## src/rtl/ext_bus_ctrl_if.sv

```systemverilog
// Bundle of requester-side handshake signals and pin-level bus signals for ext_bus_ctrl.
// Handshake: REQn plus WEn/BEn/ADDRn/WDATAn stay stable until a one-cycle ACKn; RDATA is valid with ACKn.
interface ext_bus_ctrl_if;
  logic        REQ0;
  logic        WE0;
  logic [1:0]  BE0;
  logic [15:0] ADDR0;
  logic [15:0] WDATA0;
  logic        ACK0;
  logic        REQ1;
  logic        WE1;
  logic [1:0]  BE1;
  logic [15:0] ADDR1;
  logic [15:0] WDATA1;
  logic        ACK1;
  logic [15:0] RDATA;
  logic [1:0]  GNT;
  logic        BUSY;
  logic [15:0] BUS_ADDR;
  logic [15:0] BUS_DOUT;
  logic        BUS_DOE;
  logic [15:0] BUS_DIN;
  logic        BUS_RDN;
  logic        BUS_WR0N;
  logic        BUS_WR1N;

  modport slave (
    input  REQ0, WE0, BE0, ADDR0, WDATA0, REQ1, WE1, BE1, ADDR1, WDATA1, BUS_DIN,
    output ACK0, ACK1, RDATA, GNT, BUSY,
    output BUS_ADDR, BUS_DOUT, BUS_DOE, BUS_RDN, BUS_WR0N, BUS_WR1N
  );

  modport master (
    output REQ0, WE0, BE0, ADDR0, WDATA0, REQ1, WE1, BE1, ADDR1, WDATA1, BUS_DIN,
    input  ACK0, ACK1, RDATA, GNT, BUSY,
    input  BUS_ADDR, BUS_DOUT, BUS_DOE, BUS_RDN, BUS_WR0N, BUS_WR1N
  );
endinterface

```

## src/rtl/ext_bus_ctrl.sv

```systemverilog
// Two-port round-robin sequencer for 16-bit cycles on the external asynchronous bus,
// with programmable setup / strobe / hold timing. Every output comes straight from a flop.
module ext_bus_ctrl #(
  parameter int SETUP_CYCLES = 1,
  parameter int WAIT_STATES  = 2,
  parameter int HOLD_CYCLES  = 1
) (
  input  logic         CLK,
  input  logic         RESETN,
  ext_bus_ctrl_if.slave bus,
  output logic [2:0]   DBG_STATE
);

  typedef enum logic [2:0] {IDLE, SETUP, STROBE, HOLD, DONE} state_t;

  localparam logic [7:0] SETUP_LD = 8'(SETUP_CYCLES - 1);
  localparam logic [7:0] WAIT_LD  = 8'(WAIT_STATES);
  localparam logic [7:0] HOLD_LD  = 8'(HOLD_CYCLES - 1);

  state_t      state_q, state_d;
  logic [7:0]  cnt_q, cnt_d;
  logic        last_q, last_d;
  logic        we_q, we_d;
  logic [1:0]  be_q, be_d;
  logic [15:0] addr_q, addr_d;
  logic [15:0] dout_q, dout_d;
  logic [15:0] rdata_q, rdata_d;
  logic        doe_q, doe_d;
  logic        rdn_q, rdn_d;
  logic        wr0n_q, wr0n_d;
  logic        wr1n_q, wr1n_d;
  logic        ack0_q, ack0_d;
  logic        ack1_q, ack1_d;
  logic [1:0]  gnt_q, gnt_d;
  logic        busy_q, busy_d;
  logic        win;

  // Under contention the port that did not win last time goes next.
  assign win = (bus.REQ0 && bus.REQ1) ? ~last_q : bus.REQ1;

  always_comb begin
    state_d = state_q;
    cnt_d   = cnt_q;
    last_d  = last_q;
    we_d    = we_q;
    be_d    = be_q;
    addr_d  = addr_q;
    dout_d  = dout_q;
    rdata_d = rdata_q;
    doe_d   = doe_q;
    rdn_d   = rdn_q;
    wr0n_d  = wr0n_q;
    wr1n_d  = wr1n_q;
    ack0_d  = 1'b0;
    ack1_d  = 1'b0;
    gnt_d   = gnt_q;
    busy_d  = busy_q;
    case (state_q)
      IDLE: begin
        if (bus.REQ0 || bus.REQ1) begin
          last_d  = win;
          we_d    = win ? bus.WE1 : bus.WE0;
          be_d    = win ? bus.BE1 : bus.BE0;
          addr_d  = win ? bus.ADDR1 : bus.ADDR0;
          if (we_d) dout_d = win ? bus.WDATA1 : bus.WDATA0;
          doe_d   = we_d;
          gnt_d   = win ? 2'b10 : 2'b01;
          busy_d  = 1'b1;
          cnt_d   = SETUP_LD;
          state_d = SETUP;
        end
      end
      SETUP: begin
        if (cnt_q == 8'd0) begin
          // A write with no byte enables runs full timing but drops no strobe.
          rdn_d   = we_q;
          wr0n_d  = ~(we_q & be_q[0]);
          wr1n_d  = ~(we_q & be_q[1]);
          cnt_d   = WAIT_LD;
          state_d = STROBE;
        end else begin
          cnt_d = cnt_q - 8'd1;
        end
      end
      STROBE: begin
        if (cnt_q == 8'd0) begin
          if (!we_q) rdata_d = bus.BUS_DIN;
          rdn_d   = 1'b1;
          wr0n_d  = 1'b1;
          wr1n_d  = 1'b1;
          cnt_d   = HOLD_LD;
          state_d = HOLD;
        end else begin
          cnt_d = cnt_q - 8'd1;
        end
      end
      HOLD: begin
        if (cnt_q == 8'd0) begin
          ack0_d  = ~last_q;
          ack1_d  = last_q;
          doe_d   = 1'b0;
          state_d = DONE;
        end else begin
          cnt_d = cnt_q - 8'd1;
        end
      end
      DONE: begin
        gnt_d   = 2'b00;
        busy_d  = 1'b0;
        state_d = IDLE;
      end
      default: state_d = IDLE;
    endcase
  end

  always_ff @(posedge CLK) begin
    if (!RESETN) begin
      state_q <= IDLE;
      cnt_q   <= 8'd0;
      last_q  <= 1'b1;
      we_q    <= 1'b0;
      be_q    <= 2'b00;
      addr_q  <= 16'h0000;
      dout_q  <= 16'h0000;
      rdata_q <= 16'h0000;
      doe_q   <= 1'b0;
      rdn_q   <= 1'b1;
      wr0n_q  <= 1'b1;
      wr1n_q  <= 1'b1;
      ack0_q  <= 1'b0;
      ack1_q  <= 1'b0;
      gnt_q   <= 2'b00;
      busy_q  <= 1'b0;
    end else begin
      state_q <= state_d;
      cnt_q   <= cnt_d;
      last_q  <= last_d;
      we_q    <= we_d;
      be_q    <= be_d;
      addr_q  <= addr_d;
      dout_q  <= dout_d;
      rdata_q <= rdata_d;
      doe_q   <= doe_d;
      rdn_q   <= rdn_d;
      wr0n_q  <= wr0n_d;
      wr1n_q  <= wr1n_d;
      ack0_q  <= ack0_d;
      ack1_q  <= ack1_d;
      gnt_q   <= gnt_d;
      busy_q  <= busy_d;
    end
  end

  assign bus.ACK0     = ack0_q;
  assign bus.ACK1     = ack1_q;
  assign bus.RDATA    = rdata_q;
  assign bus.GNT      = gnt_q;
  assign bus.BUSY     = busy_q;
  assign bus.BUS_ADDR = addr_q;
  assign bus.BUS_DOUT = dout_q;
  assign bus.BUS_DOE  = doe_q;
  assign bus.BUS_RDN  = rdn_q;
  assign bus.BUS_WR0N = wr0n_q;
  assign bus.BUS_WR1N = wr1n_q;
  assign DBG_STATE    = state_q;

endmodule

```

## src/flat_wrapper.sv

```systemverilog
// flat-port wrapper written by rule: the top's interface ports become plain ports
module ext_bus_ctrl_flat 
#(
  parameter int SETUP_CYCLES = 1,
  parameter int WAIT_STATES  = 2,
  parameter int HOLD_CYCLES  = 1
)
  (CLK, RESETN, DBG_STATE, bus_REQ0, bus_WE0, bus_BE0, bus_ADDR0, bus_WDATA0, bus_REQ1, bus_WE1, bus_BE1, bus_ADDR1, bus_WDATA1, bus_BUS_DIN, bus_ACK0, bus_ACK1, bus_RDATA, bus_GNT, bus_BUSY, bus_BUS_ADDR, bus_BUS_DOUT, bus_BUS_DOE, bus_BUS_RDN, bus_BUS_WR0N, bus_BUS_WR1N);
  ext_bus_ctrl_if bus_i ();
  input  logic CLK;
  input  logic RESETN;
  output logic [2:0] DBG_STATE;
  input wire logic [$bits(bus_i.REQ0)-1:0] bus_REQ0;
  input wire logic [$bits(bus_i.WE0)-1:0] bus_WE0;
  input wire logic [$bits(bus_i.BE0)-1:0] bus_BE0;
  input wire logic [$bits(bus_i.ADDR0)-1:0] bus_ADDR0;
  input wire logic [$bits(bus_i.WDATA0)-1:0] bus_WDATA0;
  input wire logic [$bits(bus_i.REQ1)-1:0] bus_REQ1;
  input wire logic [$bits(bus_i.WE1)-1:0] bus_WE1;
  input wire logic [$bits(bus_i.BE1)-1:0] bus_BE1;
  input wire logic [$bits(bus_i.ADDR1)-1:0] bus_ADDR1;
  input wire logic [$bits(bus_i.WDATA1)-1:0] bus_WDATA1;
  input wire logic [$bits(bus_i.BUS_DIN)-1:0] bus_BUS_DIN;
  output wire logic [$bits(bus_i.ACK0)-1:0] bus_ACK0;
  output wire logic [$bits(bus_i.ACK1)-1:0] bus_ACK1;
  output wire logic [$bits(bus_i.RDATA)-1:0] bus_RDATA;
  output wire logic [$bits(bus_i.GNT)-1:0] bus_GNT;
  output wire logic [$bits(bus_i.BUSY)-1:0] bus_BUSY;
  output wire logic [$bits(bus_i.BUS_ADDR)-1:0] bus_BUS_ADDR;
  output wire logic [$bits(bus_i.BUS_DOUT)-1:0] bus_BUS_DOUT;
  output wire logic [$bits(bus_i.BUS_DOE)-1:0] bus_BUS_DOE;
  output wire logic [$bits(bus_i.BUS_RDN)-1:0] bus_BUS_RDN;
  output wire logic [$bits(bus_i.BUS_WR0N)-1:0] bus_BUS_WR0N;
  output wire logic [$bits(bus_i.BUS_WR1N)-1:0] bus_BUS_WR1N;
  assign bus_i.REQ0 = bus_REQ0;
  assign bus_i.WE0 = bus_WE0;
  assign bus_i.BE0 = bus_BE0;
  assign bus_i.ADDR0 = bus_ADDR0;
  assign bus_i.WDATA0 = bus_WDATA0;
  assign bus_i.REQ1 = bus_REQ1;
  assign bus_i.WE1 = bus_WE1;
  assign bus_i.BE1 = bus_BE1;
  assign bus_i.ADDR1 = bus_ADDR1;
  assign bus_i.WDATA1 = bus_WDATA1;
  assign bus_i.BUS_DIN = bus_BUS_DIN;
  assign bus_ACK0 = bus_i.ACK0;
  assign bus_ACK1 = bus_i.ACK1;
  assign bus_RDATA = bus_i.RDATA;
  assign bus_GNT = bus_i.GNT;
  assign bus_BUSY = bus_i.BUSY;
  assign bus_BUS_ADDR = bus_i.BUS_ADDR;
  assign bus_BUS_DOUT = bus_i.BUS_DOUT;
  assign bus_BUS_DOE = bus_i.BUS_DOE;
  assign bus_BUS_RDN = bus_i.BUS_RDN;
  assign bus_BUS_WR0N = bus_i.BUS_WR0N;
  assign bus_BUS_WR1N = bus_i.BUS_WR1N;
  ext_bus_ctrl #(.SETUP_CYCLES(SETUP_CYCLES), .WAIT_STATES(WAIT_STATES), .HOLD_CYCLES(HOLD_CYCLES)) u_core (.CLK(CLK), .RESETN(RESETN), .bus(bus_i), .DBG_STATE(DBG_STATE));
endmodule
```

## config.mk

```make
export PLATFORM = ihp-sg13g2
export DESIGN_NAME = ext_bus_ctrl_flat
export DESIGN_NICKNAME = d
export VERILOG_FILES = /design/src/rtl/ext_bus_ctrl_if.sv /design/src/rtl/ext_bus_ctrl.sv /design/src/flat_wrapper.sv
export SDC_FILE = /design/constraint.sdc
export NUM_CORES = 1
export LEC_CHECK = 0
export ABC_CLOCK_PERIOD_IN_PS = 1500
export BUFFER_PORTS_ARGS = -buffer_cell sg13g2_buf_2
export CORE_MARGIN = 22
export CORE_UTILIZATION = 48
export DETAILED_ROUTE_END_ITERATION = 10
export PLACE_DENSITY = 0.89
export SETUP_SLACK_MARGIN = 0.3
export SYNTH_ARGS = -nofsm -noshare
export SYNTH_HDL_FRONTEND = slang
export SYNTH_SLANG_ARGS = --single-unit
```

## constraint.sdc

```tcl
create_clock -name CLK -period 1.5 [get_ports CLK]
set_input_delay 0.3 -clock CLK [delete_from_list [all_inputs] [get_ports CLK]]
set_output_delay 0.3 -clock CLK [all_outputs]
set_load 0.03 [all_outputs]
```

==> results of run 1 <==
[cell type report]
class                           count  area, um^2  share of cell area
Tie cell                           72         523              0.0590
Inverter                            5        29.0             0.00328
Clock inverter                      8        43.5             0.00492
Timing Repair Buffer              200        1780               0.201
Multi-Input combinational cell    259        2550               0.288
Sequential cell                    72        3540               0.399
Clock buffer                       17         392              0.0443
[power by group through the flow]
| stage | logic, mW | registers [mW] | clock network, mW |
|---|---|---|---|
| after floorplan | 0.987 | 3.46 | 0 |
| after global placement | 1.64 | 3.25 | 0 |
| after detailed placement | 1.70 | 3.27 | 0 |
| after CTS | 1.74 | 3.25 | 1.37 |
| after global routing | 2.02 | 3.28 | 1.45 |
| final | 1.87 | 3.25 | 1.34 |
[flip-flops by register name (all words and copies together) (netlist names), 2 cells and up]
signal               cells
u_core.bus.BUS_ADDR     16
u_core.bus.BUS_DOUT     16
u_core.bus.RDATA        16
u_core.cnt_q             8
u_core.DBG_STATE         3
u_core.be_q              2
u_core.bus.GNT           2
[cells by family (layout without fill, tap and decap cells)]
| group | after synthesis | after routing | share of synthesized area |
|---|---|---|---|
| other | 1 | 72 | 0.00113 |
| buffers and inverters | 34 | 230 | 0.0547 |
| multiplexers | 17 | 17 | 0.0479 |
| AO/OA/AOI/OAI | 96 | 96 | 0.145 |
| flip-flops | 72 | 72 | 0.548 |
| XOR/XNOR | 2 | 2 | 0.00451 |
| AND/OR/NAND/NOR | 144 | 144 | 0.199 |
[metrics by stage]
step	area (um^2)	worst slack (ns)	std cells	power (mW)
floorplan	6950	0.372	437	4.45
global placement	8280	0.226	596	4.89
detailed placement	8280	0.169	596	4.97
CTS	8750	0.311	622	6.35
global route	8850	0.264	633	6.75
finish	8850	0.336	633	6.46
[metal layers]
| metal | part of all wire | wire length (um) |
|---|---|---|
| Metal2 | 0.52 | 8520 |
| Metal3 | 0.43 | 7040 |
| Metal4 | 0.050 | 818 |
| Metal5 | 0 | 0 |
[critical path, cell delays in order (launching register included)]
cell and delay, ns:
dfrbpq_2 0.24, buf_1 0.15, buf_2 0.15
[final timing paths]
kind                            cells past startpoint  slack [ns]                start                endpoint
worst max-delay path                                2        0.34  u_core.DBG_STATE[0]            DBG_STATE[0]
worst min register to register                      2        0.29  u_core.bus.RDATA[6]     u_core.bus.RDATA[6]
worst min-delay path                                3        0.14      bus_BUS_DIN[12]    u_core.bus.RDATA[12]
worst max register to register                      7        0.35  u_core.DBG_STATE[0]  u_core.bus.BUS_ADDR[2]
[cells in the final DEF (no fill, tap or decap)]
master,instances
o21ai_1,27
dfrbpq_2,5
nor2_1,11
xnor2_1,1
nor4_2,2
and4_1,2
nor2b_2,2
or4_1,2
a21oi_1,44
nand2b_1,2
a21oi_2,2
nor3_2,2
nand2_1,60
nand4_1,2
buf_1,33
nand2_2,1
tiehi,72
inv_2,1
inv_1,12
nand3_1,41
and3_1,2
xor2_1,1
buf_2,163
a22oi_1,19
a21o_1,4
nand3b_1,1
mux2_1,17
or2_1,1
or2_2,1
and2_1,2
buf_8,16
or3_1,5
dfrbpq_1,67
buf_4,5
nor2_2,1
nor3_1,4
[what timing repair did]
item,in CTS,in global routing
setup endpoints to repair,35,34
resized for setup,13,8
pin swaps,1,7
hold buffers,0,0
setup buffers,1,11
==> results.sh, run 1 <==
export IMPL_outcome="complete, but fails checks"
export IMPL_violations="max-fanout violations"
export IMPL_cts_reportedPaths_clkPinSlew_ns=0.03
export IMPL_p_sw_mw=1.81
export IMPL_n_fill_cell=646
export IMPL_grt_antenna_before_repair=0
export IMPL_crit_path_max_fanout=7
export IMPL_ant_nets=0
export IMPL_ctsHtreeMaxLevel=4
export IMPL_routabilityCongestion=0.599
export IMPL_drtIter0Drc=216
export IMPL_drc=0
export IMPL_power_density_nw_per_um2=729
export IMPL_clockRootBuffer="buf_4"
export IMPL_grt_pass1_wl_um=24200
export IMPL_cp_end_kind="output pin"
export IMPL_synth_top_flop_cell="dfrbpq_1"
export IMPL_track_usage=0.0855
export IMPL_leakage_nw=323
export IMPL_syn_to_final_growth_pct=37.6
export IMPL_setup_tns_ns=0
export IMPL_fmax_ghz=0.859
export IMPL_synth_area_leader_cell="dfrbpq_1"
export IMPL_yosysMostFrequentCell="dfrbpq_1"
export IMPL_cp_required_ns=1.20
export IMPL_chipWidth_um=160
export IMPL_pwr_share_clk=0.207
export IMPL_antennaDiodeCount=0
export IMPL_initial_utilization=0.491
export IMPL_grt_overflow=0
export IMPL_slew_headroom=0.918
export IMPL_rsz0062_at_grt="yes"
export IMPL_yosys_top_cells_count="72 x dfrbpq_1, 60 x nand2_1, 44 x a21oi_1"
export IMPL_grt_use_metal2=0.219
export IMPL_holdWs_ns=0.140
export IMPL_yosys_top_cells_area="dfrbpq_1 55%, nand2_1 6.8%, a21oi_1 6.2%"
export IMPL_cts_tree="done"
export IMPL_metal4_usage=0.00249
export IMPL_nNetsFinal=717
export IMPL_ys_types=35
export IMPL_dieArea_um2=25500
export IMPL_fin_worst_skew_ns=0.0117
export IMPL_viasPerCell=5.51
export IMPL_top_usage_layer="Metal2"
export IMPL_peakVddDrop_mv=6.57
export IMPL_power_frac_seq=0.504
export IMPL_core_area_um2=13100
export IMPL_post_drt_wl_per_cell_um=25.9
export IMPL_finalHoldViolations=0
export IMPL_grt_max_degree=17
export IMPL_cp_data_arrival_time_ns=0.86
export IMPL_critPathKind="flip-flop to output pin"
export IMPL_rows=30
export IMPL_pwr_share_comb=0.290
export IMPL_routed_via_count=3485
export IMPL_clockBufferDepth=2
export IMPL_firstDrtPassIters=4
export IMPL_drive_gt1_frac=0.318
export IMPL_hold_path_class="input pin to flip-flop"
export IMPL_drv_fanout=1
export IMPL_maxCapViolations=0
export IMPL_die_height_um=160
export IMPL_setup_violations=0
export IMPL_grtUsagemetal3=0.131
export IMPL_clkLatencyLatePin_ns=0.33
export IMPL_netSwitchingFraction=0.280
export IMPL_max_slew_worst_pin_slew_ns=0.205
export IMPL_synthCells=366
export IMPL_start_kind="flip-flop"
export IMPL_synth_area_um2=6440
export IMPL_finalCriticalPeriod_ns=1.16
export IMPL_fin_util=0.675
export IMPL_cts_inserted_buffers=17
export IMPL_p_int_mw=4.65
export IMPL_yosysWarnings=1
export IMPL_syn_area_per_cell_um2=17.6
export IMPL_io_buffer_count=149
export IMPL_finalCritPeriodShare=0.776
export IMPL_wl_um=16400
export IMPL_netlist_area_leader_share=0.548
export IMPL_tap_cells=0
export IMPL_synth_yosys_seq_area_share=0.548
export IMPL_cts_sinks=72
export IMPL_synth_seq_cells=72
export IMPL_io_pins=150
export IMPL_hpwlAfterDp_um=13400
export IMPL_slew_violations=0
export IMPL_grt_pass1_vias=3494
No activity file was read; power rests on OpenSTA's default activity.
==> run 2, diff against run 1 <==
ABC_AREA = 1   (was not set)
ABC_CLOCK_PERIOD_IN_PS = 960   (was 1500)
CORE_UTILIZATION = 45   (was 48)
PLACE_DENSITY = 0.88   (was 0.89)
clock period = 0.96 ns   (was 1.5 ns; I/O delays follow)
==> results.sh, run 2 <==
export IMPL_metal4_usage=0.0285
export IMPL_clockBufferDepth=2
export IMPL_drv_fanout=1
export IMPL_critPathKind="flip-flop to flip-flop"
export IMPL_crit_buf_inv=5
export IMPL_maxCapViolations=0
export IMPL_cts_tree="done"
export IMPL_cp_end_kind="flip-flop"
export IMPL_setup_tns_ns=-23.13
export IMPL_synth_compound_area_share=0.194
export IMPL_cts_hold_buf=0
export IMPL_grt_antenna_before_repair=0
export IMPL_synth_yosys_seq_area_share=0.558
export IMPL_firstDrtPassIters=4
export IMPL_clkLatencyLatePin_ns=0.35
export IMPL_cts_sinks=72
export IMPL_grt_max_degree=17
export IMPL_netlist_area_leader_share=0.558
export IMPL_chipWidth_um=163
export IMPL_grt_use_metal2=0.349
export IMPL_outcome="complete, but fails checks"
export IMPL_slew_violations=0
export IMPL_core_area_um2=13800
export IMPL_hp_start="bus_ADDR0[10]"
export IMPL_leakage_nw=279
export IMPL_rsz0062_at_grt="yes"
export IMPL_yosysWarnings=1
export IMPL_mostFrequentLayoutCells="139 x buf_1, 119 x buf_2, 100 x buf_8"
export IMPL_synth_comb_area_leader="compound AO/OA/AOI/OAI gates"
export IMPL_viasPerCell=6.44
export IMPL_rows=31
export IMPL_hpwlAfterDp_um=14100
export IMPL_syn_to_final_growth_pct=91.3
export IMPL_place_area_um2=8930
export IMPL_slowest_stage="dfrbpq_2"
export IMPL_synth_top_flop_cell="dfrbpq_1"
export IMPL_power_density_nw_per_um2=1340
export IMPL_critPathMaxStageDelay_ns=0.20
export IMPL_io_pins=150
export IMPL_yosys_top_cells_area="dfrbpq_1 56%, a21oi_1 9.6%, o21ai_1 5.7%"
export IMPL_fin_area_um2=12100
export IMPL_setup_ws_ns=-0.489
export IMPL_holdWs_ns=0.0282
export IMPL_synth_area_um2=6320
export IMPL_drtIter0Drc=573
export IMPL_grt_pass1_vias=4544
export IMPL_finalHoldViolations=0
export IMPL_violations="max-fanout violations, negative setup slack"
export IMPL_cts_inserted_buffers=17
export IMPL_grt_overflow=0
export IMPL_peakVddDrop_mv=27.1
export IMPL_synth_area_leader_cell="dfrbpq_1"
export IMPL_ctsHtreeMaxLevel=4
export IMPL_synthMuxAreaShare=0
export IMPL_hold_path_class="input pin to flip-flop"
export IMPL_crit_path_max_fanout=2
export IMPL_cts_reportedPaths_clkPinSlew_ns=0.04
export IMPL_dieArea_um2=26400
export IMPL_reg2reg_from="u_core.cnt_q[1]"
export IMPL_finalCritPeriodShare=1.51
export IMPL_synth_seq_cells=72
export IMPL_fmax_ghz=0.690
export IMPL_grt_pass1_wl_um=35800
export IMPL_mostFrequentLayoutCell="buf_1"
export IMPL_cp_data_arrival_time_ns=1.67
export IMPL_initial_utilization=0.457
export IMPL_fin_worst_skew_ns=0.0139
export IMPL_clockRootBuffer="buf_4"
export IMPL_cp_top_family="simple AND/OR/NAND/NOR gates"
export IMPL_ant_nets=0
export IMPL_nNetsFinal=902
export IMPL_max_slew_worst_pin_slew_ns=0.235
export IMPL_syn_area_per_cell_um2=16.0
export IMPL_die_height_um=163
export IMPL_grtUsagemetal3=0.152
export IMPL_finalCriticalPeriod_ns=1.45
export IMPL_track_usage=0.125
export IMPL_pre_cts_ws_ns=-0.481
export IMPL_start_kind="flip-flop"
export IMPL_power_mw=16.2
export IMPL_synthCells=396
export IMPL_drive_gt1_frac=0.463
export IMPL_io_buffer_count=149
export IMPL_routed_via_count=5316
export IMPL_yosys_area_share_xor_xnor=0.0115
export IMPL_yosysMostFrequentCell="dfrbpq_1"
export IMPL_cp_required_ns=1.18
export IMPL_slew_headroom=0.906
export IMPL_wl_um=30000
export IMPL_startpoint="u_core.cnt_q[1]"
export IMPL_cp_cell_sequence="nor2_2, nand3_1, nor3_2, buf_2, buf_2, buf_2, buf_1, buf_2, xnor2_1, nand3_1, nor2_2, nor2_2, nor2_2"
export IMPL_top_usage_layer="Metal2"
export IMPL_drc=0
export IMPL_yosys_top_cells_count="72 x dfrbpq_1, 67 x a21oi_1, 42 x nor2_1"
export IMPL_routabilityCongestion=0.600
export IMPL_tap_cells=0
export IMPL_antennaDiodeCount=0
export IMPL_ys_types=23
export IMPL_synthSimpleGateAreaFrac=0.170
export IMPL_post_drt_wl_per_cell_um=36.4
export IMPL_setup_violations=74
-- run 2: per-layer routing --
metal | up-vias | wire length, um
Metal1 | 2175 | -
Metal4 | 10 | 5400
Metal5 | - | 58
Metal2 | 2535 | 14400
Metal3 | 596 | 10100
-- run 2: final cells by class --
type                    count  area, um^2
multi-input cells         262        2710
clock inverters             8        43.5
clock buffers              24         443
repair buffers            350        4510
flip-flops and latches     72        3640
inverters                  37         229
tie cells                  72         523
fillers                   331        1740
-- run 2: stage by stage --
step                       util  std cells
after floorplan               -        467
after global placement    0.645        681
final                     0.874        825
after global routing      0.874        825
after detailed placement  0.645        682
after CTS                 0.822        783
-- run 2: where the power goes --
group	internal, mW	total (mW)	switching (mW)
clock	1.36	2.39	1.03
combinational	4.12	8.20	4.08
sequential	5.20	5.65	0.447
-- run 2: what timing repair did --
action / in CTS / in global routing
resized for setup: 256 / 64
pin swaps: 46 / 24
cloned: 0 / 0
endpoints found under the setup margin: 132 / 132
setup buffers: 69 / 42
-- run 2: final timing paths --
kind	to	slack, ns	depth (start not counted)
setup / recovery	u_core.cnt_q[6]	-0.49	13
hold / removal	u_core.bus.BUS_ADDR[10]	0.03	3
hold reg to reg	u_core.bus.RDATA[11]	0.35	2
setup reg to reg	u_core.cnt_q[6]	-0.49	13
-- run 2: cells by family after synthesis --
| group | after synthesis |
|---|---|
| flops | 72 |
| compound gates | 126 |
| buf+inv | 61 |
| simple gates | 131 |
| other cells | 1 |
| xor+xnor | 5 |
-- run 2: worst reg2reg max path, stage by stage, from the launching register on --
cell and delay, ns:
dfrbpq_2 0.20, nor2_2 0.06, nand3_1 0.11, nor3_2 0.13
buf_2 0.12, buf_2 0.08, buf_2 0.07, buf_1 0.06
buf_2 0.07, xnor2_1 0.10, nand3_1 0.13, nor2_2 0.09
nor2_2 0.05, nor2_2 0.04
==> run 3, diff against run 2 <==
CORE_ASPECT_RATIO = 1.4   (was not set)
CORE_UTILIZATION = 46   (was 45)
CTS_BUF_LIST = sg13g2_buf_8   (was not set)
PLACE_DENSITY = 0.89   (was 0.88)
==> results.sh, run 3 (synthesized netlist as in run 2, its figures left out) <==
export IMPL_outcome="complete, but fails checks"
export IMPL_violations="max-fanout violations, negative setup slack"
export IMPL_io_buffer_count=149
export IMPL_hold_path_class="input pin to flip-flop"
export IMPL_die_height_um=183
export IMPL_cts_reportedPaths_clkPinSlew_ns=0.03
export IMPL_cp_common_cell="nand3_1"
export IMPL_routed_via_count=5061
export IMPL_seq_area_um2=3640
export IMPL_pwr_share_comb=0.485
export IMPL_finalCritPeriodShare=1.58
export IMPL_pwr_share_clk=0.151
export IMPL_dpl_cell_count=680
export IMPL_initial_utilization=0.470
export IMPL_p_sw_mw=5.22
export IMPL_ant_nets=0
export IMPL_clockRootBuffer="buf_8"
export IMPL_mostFrequentLayoutCell="buf_1"
export IMPL_drtIter0Drc=576
export IMPL_grt_max_degree=17
export IMPL_cp_end_kind="flip-flop"
export IMPL_holdWs_ns=0.138
export IMPL_core_area_um2=13500
export IMPL_crit_path_max_fanout=4
export IMPL_tap_cells=0
export IMPL_hpwlAfterDp_um=13800
export IMPL_cts_inserted_buffers=17
export IMPL_cts_tree="done"
export IMPL_clkLatencyLatePin_ns=0.23
export IMPL_fin_util=0.880
export IMPL_setup_violations=72
export IMPL_grt_overflow=0
export IMPL_multiInputGateArea_um2=2710
export IMPL_setup_ws_ns=-0.561
export IMPL_n_fill_cell=329
export IMPL_ctsHtreeMaxLevel=4
export IMPL_start_kind="flip-flop"
export IMPL_dieArea_um2=26200
export IMPL_cp_required_ns=1.07
export IMPL_maxCapViolations=0
export IMPL_fin_worst_skew_ns=0.00782
export IMPL_viasPerCell=6.31
export IMPL_slew_violations=0
export IMPL_p_int_mw=10.2
export IMPL_power_mw=15.4
export IMPL_pre_cts_ws_ns=-0.274
export IMPL_critPathMaxStageDelay_ns=0.22
export IMPL_grt_pass1_wl_um=34500
export IMPL_rsz0062_at_grt="yes"
export IMPL_chipWidth_um=143
export IMPL_finalCriticalPeriod_ns=1.52
export IMPL_nNetsFinal=879
export IMPL_fmax_ghz=0.657
export IMPL_wl_um=28300
export IMPL_critPathKind="flip-flop to flip-flop"
export IMPL_antennaDiodeCount=0
export IMPL_cp_cell_sequence="nor2_2, nand3_1, nor3_2, nand3_1, buf_2, a21oi_2, nand3_1, nand2_2, nor2_2"
export IMPL_io_pins=150
export IMPL_clockBufferDepth=2
export IMPL_cts_sinks=72
export IMPL_post_drt_wl_per_cell_um=35.3
export IMPL_slowest_stage="nand3_1"
export IMPL_drive_gt1_frac=0.463
export IMPL_mostFrequentLayoutCells="121 x buf_1, 109 x buf_2, 105 x buf_8"
export IMPL_rows=36
export IMPL_netSwitchingFraction=0.338
export IMPL_drc=0
export IMPL_cp_data_arrival_time_ns=1.63
export IMPL_drv_fanout=1
export IMPL_leakage_nw=265
export IMPL_syn_to_final_growth_pct=87.2
export IMPL_grt_antenna_before_repair=0
export IMPL_routabilityCongestion=0.607
export IMPL_finalHoldViolations=0
export IMPL_stdcell_count=802
export IMPL_grt_pass1_vias=4417
export IMPL_power_density_nw_per_um2=1300
export IMPL_max_slew_worst_pin_slew_ns=0.250
export IMPL_firstDrtPassIters=5
export IMPL_power_frac_seq=0.365
export IMPL_peakVddDrop_mv=16.7
export IMPL_slew_headroom=0.900
export IMPL_track_usage=0.125
[run 3: worst paths after layout]
check,to,slack [ns],cells after the start,startpoint
setup / recovery,u_core.bus.BUS_DOE,-0.56,9,u_core.cnt_q[1]
setup reg to reg,u_core.bus.BUS_DOE,-0.56,9,u_core.cnt_q[1]
hold / removal,u_core.bus.RDATA[14],0.14,3,bus_BUS_DIN[14]
hold reg to reg,u_core.bus.BUS_DOUT[4],0.35,2,u_core.bus.BUS_DOUT[4]
[run 3: worst max-delay path, delay by kind of cell (launching register included)]
| kind | cells | cell delay, ns |
|---|---|---|
| DFF | 1 | 0.19 |
| AOI/OAI and AO/OA | 1 | 0.12 |
| buffers and inverters | 1 | 0.14 |
| and+or+nand+nor | 7 | 0.93 |
[run 3: area by class of cell]
cell class	instances	area share
timing repair buffer	327	0.360
sequential	72	0.307
multi-input combinational	262	0.229
tie	72	0.0441
clock buffer	17	0.0339
inverter	37	0.0193
clock inverter	15	0.00690
[run 3: what timing repair did]
action,in CTS,in global routing
hold buffers,0,0
pin swaps,24,27
setup endpoints to repair,132,132
resized for setup,240,58
setup buffers,52,38
[run 3: power by group through the flow]
stage	logic (mW)	registers, mW	clock network [mW]
5_1_grt	7.85	5.67	2.42
3_5_place_dp	4.25	5.41	0
4_1_cts	5.98	5.57	2.22
6_report	7.48	5.63	2.33
3_3_place_gp	4.08	5.38	0
2_1_floorplan	2.07	5.89	0
[run 3: metrics by stage]
stage	TNS, ns	instance area [um^2]
after floorplan	-8.12	7050
after global placement	-9.13	9000
after detailed placement	-12.24	9000
after CTS	-9.58	11200
after global routing	-29.11	11800
final	-24.88	11800
[run 3: layer usage]
| layer | wire length, um | GRT usage |
|---|---|---|
| Metal5 | 46 | 0 |
| Metal4 | 5050 | 0.0230 |
| Metal3 | 9470 | 0.150 |
| Metal2 | 13800 | 0.354 |
